$ cat config.mk
export PLATFORM = asap7
export DESIGN_NAME = rptr_fwft_out
export DESIGN_NICKNAME = d
export VERILOG_FILES = /design/src/rtl/rptr_fwft_out.sv
export SDC_FILE = /design/constraint.sdc
export NUM_CORES = 1
export LEC_CHECK = 0
export ABC_AREA = 0
export BUFFER_PORTS_ARGS = -buffer_cell BUFx4_ASAP7_75t_R
export CORE_UTILIZATION = 35
export CORNER = BC
export DETAILED_ROUTE_END_ITERATION = 8
export SYNTH_ARGS = -nofsm -noshare
export SYNTH_HDL_FRONTEND = slang
export SYNTH_SLANG_ARGS = --single-unit
$ cat constraint.sdc
# times in ps, capacitances in fF
create_clock -name rclk -period 150 [get_ports rclk]
set_input_delay 15 -clock rclk [delete_from_list [all_inputs] [get_ports rclk]]
set_output_delay 15 -clock rclk [all_outputs]
set_load 5 [all_outputs]
$ cat src/rtl/rptr_fwft_out.sv
// Read-domain FWFT output stage: turns rinc/rempty pops plus 1-cycle memory read
// data into a valid/ready stream through a 2-entry buffer (ent0 is always the head).
module rptr_fwft_out #(
  parameter int DSIZE = 8
) (
  input  logic             rclk,
  input  logic             rrst_n,
  input  logic             rempty,
  input  logic [DSIZE-1:0] rdata,
  output logic             rinc,
  output logic             m_valid,
  input  logic             m_ready,
  output logic [DSIZE-1:0] m_data,
  output logic [1:0]       level
);

  logic             pop_d;
  logic [1:0]       occ;
  logic [1:0]       occ_n;
  logic [1:0]       wr_idx;
  logic [DSIZE-1:0] ent0;
  logic [DSIZE-1:0] ent1;
  logic [DSIZE-1:0] ent0_n;
  logic [DSIZE-1:0] ent1_n;
  logic             deq;
  logic [2:0]       free;

  assign m_valid = (occ != 2'd0);
  assign deq     = m_valid & m_ready;
  assign free    = 3'd2 - {1'b0, occ} - {2'b0, pop_d} + {2'b0, deq};
  assign rinc    = ~rempty & (free != 3'd0);
  assign occ_n   = occ + {1'b0, pop_d} - {1'b0, deq};
  // Tail slot after this cycle's dequeue shift; only meaningful when pop_d=1.
  assign wr_idx  = occ - {1'b0, deq};

  always_comb begin
    ent0_n = ent0;
    ent1_n = ent1;
    if (deq) begin
      ent0_n = ent1;
    end
    if (pop_d) begin
      if (wr_idx == 2'd0) begin
        ent0_n = rdata;
      end else begin
        ent1_n = rdata;
      end
    end
  end

  always_ff @(posedge rclk or negedge rrst_n) begin
    if (!rrst_n) begin
      pop_d <= 1'b0;
      occ   <= '0;
      ent0  <= '0;
      ent1  <= '0;
    end else begin
      pop_d <= rinc;
      occ   <= occ_n;
      ent0  <= ent0_n;
      ent1  <= ent1_n;
    end
  end

  assign m_data = ent0;
  assign level  = occ;

  a_no_overfill: assert property (@(posedge rclk) disable iff (!rrst_n)
    (({1'b0, occ} + {2'b0, pop_d}) <= 3'd2));

endmodule

==> impl_metrics.tcl, run 1 <==
set metrics [dict create \
    nNetsFinal 180 \
    setup_viol 20 \
    placed_cell_area_um2 19.9 \
    fill_cells 243 \
    start_kind "register" \
    hold_path_depth 3 \
    ys_async_sr_fraction_pct 100 \
    drv_cap 0 \
    port_buffers 23 \
    report.final.slew_viol_count 0 \
    rr_worst_depth 5 \
    wl_per_cell_um 1.53 \
    ys_seq_elements 19 \
    power.share.clock_pct 6.5 \
    ys_seq_area_share_pct 45.7 \
    regArea_um2 7.20 \
    cts.sinks 19 \
    fin_area_um2 22.4 \
    place.gp.congestion 0.491 \
    cts_root_buf "BUFx2" \
    post-route-period-util_pct 124 \
    yosys-top-cells-area "DFFASRHQNx1 (46%), AO22x2 (7.4%), OA33x2 (7.4%)" \
    drive_gt1_share_pct 51.5 \
    grt_pass1_vias 1244 \
    die_w_um 8.71 \
    track_usage_pct 5.69 \
    cts_tree "built" \
    grt_pass1_wl_um 557 \
    grt_remaining_overflow 0 \
    p_int_uw 920 \
    multi_input_area_um2 6.95 \
    ys_types 24 \
    via_per_inst 5.85 \
    cp_num_buf_inv 2 \
    drc 0 \
    synthesis.area_um2 15.8 \
    fin_setup_tns_ps -175 \
    synth_area_leader_cell "DFFASRHQNx1" \
    critical_path_arrival_ps 171 \
    cp.required_ps 135 \
    rsz0062_at_grt "yes" \
    min_path_type "in -> reg" \
    pwr-share-seq_pct 25.4 \
    p_sw_uw 575 \
    htree_levels 1 \
    synth_common_cells "INVx1 (21), DFFASRHQNx1 (19), AO21x1 (10)" \
    setup_ws_ps -35.6 \
    end_kind "primary output" \
    core_um2 43.0 \
    power_leakage_uw 0.0109 \
    pwr-share-comb_pct 68.1 \
    synth_cells 106 \
    violations "setup timing" \
    worstHoldEndpoint "m_data[5]" \
    drtAntennaViolNets 0 \
    worstMarginPinSlew_ps 67.7 \
    clk_latency_ps 35 \
    reg2reg_slack_ps -14 \
    synth.avg_cell_area_um2 0.149 \
    vias 1258 \
    cts_buffers 3 \
    path_clk_slew_ps 26 \
    total_power_uw 1500 \
    skew_ps 3.16 \
    timing.fmax_mhz 5390 \
    worstReg2RegEnd "ent1[6]" \
    yosys_warnings 1 \
    pin_count 24 \
    crit_family "flip-flops" \
    antennaDiodeCount 0 \
    hold_viol 0 \
    drt-total-wl_um 329 \
    max_slew_margin_pct 78.8 \
    die_h_um 8.71 \
    max_stage_delay_ps 51 \
    yosysMostFrequentCell "INVx1" \
    hpwl_um 239 \
    rr_startpoint "level[0]" \
    netlist.area_leader.share_pct 45.7 \
    holdWs_ps 8.71 \
    worstSetupPathType "reg -> out" \
    grt_max_degree 22 \
    sw_frac_of_total_pct 38.5 \
    core.rowCount 24 \
    synth_flop_cell "DFFASRHQNx1" \
    peakVddDrop_uv 10200 \
    hp-start "rdata[5]" \
    crit_chain "BUFx3 > OR4x1 > OA211x2 > BUFx6f" \
    start_util_pct 36.7 \
    die_area_um2 75.9 \
    status "finished with violations" \
    first_pass_iters 2 \
    cp_max_fo 3 \
    fin_crit_ps 186 \
    crit_slowest_cell "DFFASRHQNx1" \
    ctsLongestPathBuffers 2 \
    detail_route.iter0.violations 17 \
    area_growth_pct 42.0 \
    power-per-cell-area_nw_per_um2 66700 \
]
## cell usage in the layout, fill, tap and decap left out, drive strengths merged
cell,Yosys,final
OR3,8,8
AO221,1,1
AO22,8,8
DFFASRHQN,19,19
NOR3,1,1
OA21,9,10
AO21,10,10
OA33,8,8
OR4,1,1
INV,22,22
AOI21,1,1
OA211,1,1
TIEHI,1,19
XNOR2,3,3
AND2,2,2
NOR2,3,4
BUF,8,49
## area by class of cell
type,instances,area share [%]
sequential,19,32.1
multi-input combinational,58,31.0
timing repair buffer,45,20.9
tap,48,6.25
inverter,22,4.68
tie,19,3.71
clock buffer,4,1.30
## kinds of logic (layout without fill, tap and decap cells)
family                    count (synthesis)  after routing  synth area share, %
AOI/OAI and AO/OA                        38             39                 28.6
buffers and inverters                    30             71                 12.4
DFF                                      19             19                 45.7
and+or+nand+nor                          15             16                 9.98
xor gates and xnor gates                  3              3                 3.14
other                                     1             19                0.277
## metrics by stage
step           utilization (%)  worst slack [ps]  cells
3_5_place_dp              46.3             -3.13    193
4_1_cts                   51.6             -36.9    214
2_1_floorplan                -             -6.73    124
5_1_grt                   52.1             -40.2    215
6_report                  52.1             -35.6    215
3_3_place_gp              46.3             -1.14    193
## registers in the layout, summed over array words and instances, names as in the netlist
register / count
m_data: 8
level: 2
ent1: 8
pop_d: 1
## routing by layer
layer	track usage, %	routed length [um]	vias to the layer above
M1	-	-	474
M2	11.5	123	704
M3	11.9	166	62
M4	1.13	19	18
M5	3.20	19	0
M6	0	0	0
M7	0	0	-
## worst reg2reg max path: stages (launching register included)
cell	delay, ps
DFFASRHQNx1	51
BUFx3	20
BUFx6f	16
OA21x2	26
NOR2x2	18
OA21x2	20
## power groups by stage
stage          Clock, uW  Sequential (uW)  Combinational (uW)
2_1_floorplan          0              384                 708
3_3_place_gp           0              385                 858
3_5_place_dp           0              387                 862
4_1_cts             98.6              380                 998
5_1_grt              104              383                1050
6_report            97.8              380                1020
## how the worst max path moves through the flow
stage / startpoint / endpoint / slack (ps) / cells after the start
4_1_cts: level[0] / rinc / -37 / 4
6_report: level[0] / rinc / -36 / 4
3_5_place_dp: level[0] / rinc / -3 / 4
5_1_grt: level[0] / rinc / -40 / 4
2_1_floorplan: level[1] / rinc / -7 / 4
3_3_place_gp: level[0] / rinc / -1 / 4
## what timing repair did
item,CTS,global route
setup endpoints to repair,21,22
gates resized for setup,19,1
hold endpoints to repair,27,0
pin swaps,15,8
hold buffers,10,0
cloned,2,0
setup buffers,5,1
Power figures use the tool's default switching activity.
==> run 2: changes to the inputs <==
--- a/config.mk
+++ b/config.mk
@@ -7,7 +7,7 @@
 export LEC_CHECK = 0
 export ABC_AREA = 0
 export BUFFER_PORTS_ARGS = -buffer_cell BUFx4_ASAP7_75t_R
-export CORE_UTILIZATION = 35
+export CORE_UTILIZATION = 42
 export CORNER = BC
 export DETAILED_ROUTE_END_ITERATION = 8
 export SYNTH_ARGS = -nofsm -noshare
==> run 2 against run 1 <==
The run still ends with setup timing unresolved. Non-clock buffer count is 5 higher. Critical path depth is 1 higher. Routed wire length is 3.0% higher. Critical endpoint unchanged. Largest cell class unchanged. Largest power group unchanged.
==> impl_metrics.tcl, run 2 (synthesized netlist as in run 1, its figures left out) <==
set metrics [dict create \
    power.share.clock_pct 8.5 \
    wirelength_m2_um 121 \
    min_path_type "in -> reg" \
    drv_cap 0 \
    crit_slowest_cell "DFFASRHQNx1" \
    final_common_cell "INVx1" \
    clk_latency_ps 34 \
    post-route-period-util_pct 123 \
    cts_buffers 3 \
    grt_pass1_vias 1162 \
    track_usage_pct 6.50 \
    start_kind "register" \
    drt-total-wl_um 339 \
    power_leakage_uw 0.0116 \
    place.gp.congestion 0.468 \
    setup_ws_ps -35.1 \
    pwr-share-seq_pct 24.1 \
    timing.fmax_mhz 5400 \
    antennaDiodeCount 0 \
    p_sw_uw 587 \
    worstSetupPathType "reg -> out" \
    max_slew_margin_pct 81.0 \
    critical_path_arrival_ps 170 \
    m3_length_um 163 \
    htree_levels 1 \
    cp.required_ps 135 \
    crit_chain "BUFx3 > AOI21x1 > AO21x1 > OA211x2 > BUFx6f" \
    start_util_pct 43.5 \
    grt_remaining_overflow 0 \
    grt_pass1_wl_um 547 \
    detail_route.iter0.violations 17 \
    core.rowCount 22 \
    path_clk_slew_ps 25 \
    cp_max_fo 4 \
    drc 0 \
    cts_root_buf "BUFx2" \
    area_growth_pct 45.8 \
    first_pass_iters 3 \
    p_int_uw 996 \
    pin_count 24 \
    end_kind "primary output" \
    hpwl_um 230 \
    grt_max_degree 20 \
    nNetsFinal 185 \
    vias 1267 \
    worstMarginPinSlew_ps 60.7 \
    core_um2 36.2 \
    status "finished with violations" \
    drive_gt1_share_pct 52.9 \
    pwr-share-comb_pct 67.4 \
    rsz0062_at_grt "yes" \
    final_cell_mix "INVx1 (20), DFFASRHQNx1 (19), TIEHIx1 (19), BUFx4 (19), BUFx2 (13)" \
    max_stage_delay_ps 53 \
    wl_per_cell_um 1.57 \
    skew_ps 2.16 \
    sw_frac_of_total_pct 37.1 \
    drtAntennaViolNets 0 \
    ctsLongestPathBuffers 2 \
    fin_area_um2 23.0 \
    die_area_um2 66.1 \
    peakVddDrop_uv 13300 \
    die_h_um 8.13 \
    via_per_inst 5.87 \
    m4_length_um 33 \
    fin_crit_ps 185 \
    fill_cells 187 \
    power-per-cell-area_nw_per_um2 68800 \
    setup_viol 20 \
    placed_cell_area_um2 19.9 \
    port_buffers 23 \
    fin_setup_tns_ps -172 \
    report.final.slew_viol_count 0 \
    fin_util_pct 63.5 \
    hold_viol 0 \
    cts_tree "built" \
    cts.sinks 19 \
    die_w_um 8.13 \
    violations "setup timing" \
]
-- run 2: cell count changes in the layout (fill, tap and decap cells not counted) --
cell	previous run	this run
BUFx2	14	13
AND2x4	1	2
AND2x2	1	0
BUFx3	5	9
BUFx6f	10	11
BUFx12	0	1
-- run 2: repair_timing --
action	CTS	global route
hold buffers	10	0
pin swaps	10	14
setup endpoints to repair	22	22
endpoints found under the hold margin	27	0
setup buffers	8	2
resized for setup	23	3
cloned	3	0
-- run 2: per-stage QoR --
| stage | std cells | power (uW) | hold WS [ps] | setup slack [ps] |
|---|---|---|---|---|
| after floorplan | 124 | 1090 | -1.90 | -6.73 |
| after global placement | 190 | 1250 | 24.2 | -1.11 |
| after detailed placement | 190 | 1250 | 24.1 | -3.19 |
| after CTS | 215 | 1570 | 8.64 | -34.6 |
| after global routing | 216 | 1630 | 6.59 | -40.7 |
| final | 216 | 1580 | 8.66 | -35.1 |
-- run 2: layout make-up --
class / instances / area, um2 / area share (%)
sequential: 19 / 7.20 / 31.3
multi-input combinational: 58 / 7.01 / 30.5
timing repair buffer: 50 / 5.18 / 22.5
tap: 44 / 1.28 / 5.58
inverter: 22 / 1.05 / 4.56
tie: 19 / 0.831 / 3.61
clock buffer: 4 / 0.452 / 1.96
-- run 2: worst max-delay path: cells and delay by family, from the launching register on --
kind	cells	cell delay [ps]
buffers and inverters	2	34
AO/OA/AOI/OAI	3	48
flip-flops	1	53
-- run 2: final timing paths --
check	startpoint	to	slack, ps	cells after the start
max	level[0]	rinc	-35	5
min	rdata[4]	m_data[4]	9	3
max reg2reg	level[0]	ent1[1]	-11	5
min reg2reg	ent1[2]	ent1[2]	51	2
max in group asynchronous	rrst_n	level[0]	124	3
min in group asynchronous	rrst_n	m_data[4]	12	3
-- run 2: routing by layer --
metal	global-route usage [%]	share of wire, %
M7	0	0
M6	0	0
M5	3.28	5.6
M4	1.87	9.7
M3	12.4	48
M2	14.4	36
-- run 2: power groups by stage --
stage	registers [uW]	clock network, uW	logic, uW
after global placement	388	0	858
final	382	134	1070
after CTS	382	137	1050
after floorplan	384	0	708
after detailed placement	389	0	862
after global routing	385	143	1100
==> run 3: changes to the inputs <==
--- a/config.mk
+++ b/config.mk
@@ -10,6 +10,7 @@
 export CORE_UTILIZATION = 42
 export CORNER = BC
 export DETAILED_ROUTE_END_ITERATION = 8
+export PLACE_DENSITY = 0.67
 export SYNTH_ARGS = -nofsm -noshare
 export SYNTH_HDL_FRONTEND = slang
 export SYNTH_SLANG_ARGS = --single-unit
==> constraint.sdc (replaced) <==
# times in ps, capacitances in fF
create_clock -name rclk -period 160 [get_ports rclk]
set_input_delay 16 -clock rclk [delete_from_list [all_inputs] [get_ports rclk]]
set_output_delay 16 -clock rclk [all_outputs]
set_load 5 [all_outputs]
==> run 3 against run 2 <==
The run still ends with setup timing unresolved. Clock skew increased by 0.36 ps. Routed wire length decreased by 2.7%. Worst hold slack improved by 1.3 ps. Design area decreased by 2.5%. First-iteration DRC count increased by 120%. Via count increased by 2.8%. Flip-flop and latch count unchanged. Critical path depth decreased by 1. Combinational power decreased by 11%. Power decreased by 9.4%. Clock power decreased by 6%.
==> impl_metrics.tcl, run 3 (synthesized netlist as in run 1, its figures left out) <==
set metrics [dict create \
    grt_max_degree 22 \
    drtAntennaViolNets 0 \
    critical_path_arrival_ps 169 \
    cp_max_fo 4 \
    drc 0 \
    fin_area_um2 22.4 \
    nNetsFinal 181 \
    hold_viol 0 \
    place.gp.congestion 0.484 \
    die_h_um 8.13 \
    rsz0062_at_grt "yes" \
    status "finished with violations" \
    placed_cell_area_um2 19.7 \
    violations "setup timing" \
    first_pass_iters 3 \
    m3_length_um 172 \
    p_int_uw 892 \
    setup_viol 10 \
    wirelength_m2_um 107 \
    dp.cells 188 \
    report.final.slew_viol_count 0 \
    grt_pass1_wl_um 518 \
    worstSetupPathType "reg -> out" \
    fin_crit_ps 185 \
    worstMarginPinSlew_ps 60.8 \
    core.rowCount 22 \
    die_w_um 8.13 \
    power_leakage_uw 0.0110 \
    detail_route.iter0.violations 37 \
    p_sw_uw 542 \
    grt_remaining_overflow 0 \
    setup_ws_ps -24.8 \
    clk_latency_ps 34 \
    drive_gt1_share_pct 51.8 \
    cp.required_ps 144 \
    grt_pass1_vias 1161 \
    die_area_um2 66.1 \
    wl_per_cell_um 1.56 \
    area_growth_pct 42.2 \
    skew_ps 2.52 \
    pwr-share-seq_pct 24.9 \
    hpwl_um 223 \
    fin_util_pct 61.9 \
    track_usage_pct 6.05 \
    pin_count 24 \
    layout.cells.non_filler 212 \
    min_path_type "in -> reg" \
    sw_frac_of_total_pct 37.8 \
    drt-total-wl_um 330 \
    power.share.clock_pct 8.8 \
    final_cell_mix "INVx1 (20), BUFx4 (20), DFFASRHQNx1 (19), TIEHIx1 (19), BUFx2 (13)" \
    pwr-share-comb_pct 66.4 \
    vias 1303 \
    power-per-cell-area_nw_per_um2 63900 \
    antennaDiodeCount 0 \
    fin_setup_tns_ps -79.9 \
    holdWs_ps 9.95 \
    m4_length_um 33 \
    cts_buffers 3 \
    timing.fmax_mhz 5410 \
    post-route-period-util_pct 116 \
    port_buffers 23 \
    core_um2 36.2 \
    peakVddDrop_uv 13300 \
    htree_levels 1 \
    start_kind "register" \
    via_per_inst 6.15 \
    start_util_pct 43.5 \
    cts_tree "built" \
    cts_root_buf "BUFx2" \
    path_clk_slew_ps 25 \
    ctsLongestPathBuffers 2 \
    reg2reg_slack_ps -7 \
    end_kind "primary output" \
    cts.sinks 19 \
    max_slew_margin_pct 81.0 \
    drv_cap 0 \
]
[run 3: timing repair]
action / CTS / global route
setup buffers: 7 / 0
pin swaps: 8 / 15
setup endpoints to repair: 14 / 22
hold endpoints to repair: 27 / 0
hold buffers: 10 / 0
gates resized for setup: 12 / 9
gates cloned: 1 / 2
[run 3: cell type report]
type | instances | area [um2]
multi-input cells | 58 | 7.01
flip-flops and latches | 19 | 7.20
inverters | 22 | 1.05
clock buffers | 4 | 0.452
well taps | 44 | 1.28
tie cells | 19 | 0.831
fillers | 183 | 13.8
repair buffers | 46 | 4.61
[run 3: final timing paths]
check                          from  cells past startpoint   endpoint
min in group asynchronous    rrst_n                      3   level[0]
max                        level[0]                      4       rinc
min                        rdata[7]                      3  m_data[7]
min reg2reg                 ent1[7]                      2    ent1[7]
max reg2reg                level[0]                      5    ent1[5]
max in group asynchronous    rrst_n                      3  m_data[5]
[run 3: through the flow]
stage,worst slack (ps),total power [uW]
global placement,5.27,1150
detailed placement,2.25,1160
CTS,-24.0,1380
floorplan,2.27,1020
global route,-30.4,1470
finish,-24.8,1430
[run 3: critical path, stage by stage, from the launching register on]
cell and delay, ps:
DFFASRHQNx1 53, XNOR2x2 28, AO21x1 14, OA211x2 24, BUFx6f 15
[run 3: layer usage]
layer  part of all wire (%)  track usage [%]  up-vias
M2                       32             13.0      693
M6                        0                0        0
M3                       52             12.1      116
M4                       10             1.62       19
M7                        0                0        -
M5                      5.2             2.82        0
M1                        -                -      475
[run 3: power groups by stage]
stage / Combinational [uW] / Sequential, uW / Clock, uW
3_3_place_gp: 787 / 362 / 0
2_1_floorplan: 663 / 360 / 0
3_5_place_dp: 791 / 364 / 0
5_1_grt: 982 / 361 / 132
6_report: 951 / 356 / 126
4_1_cts: 900 / 357 / 127
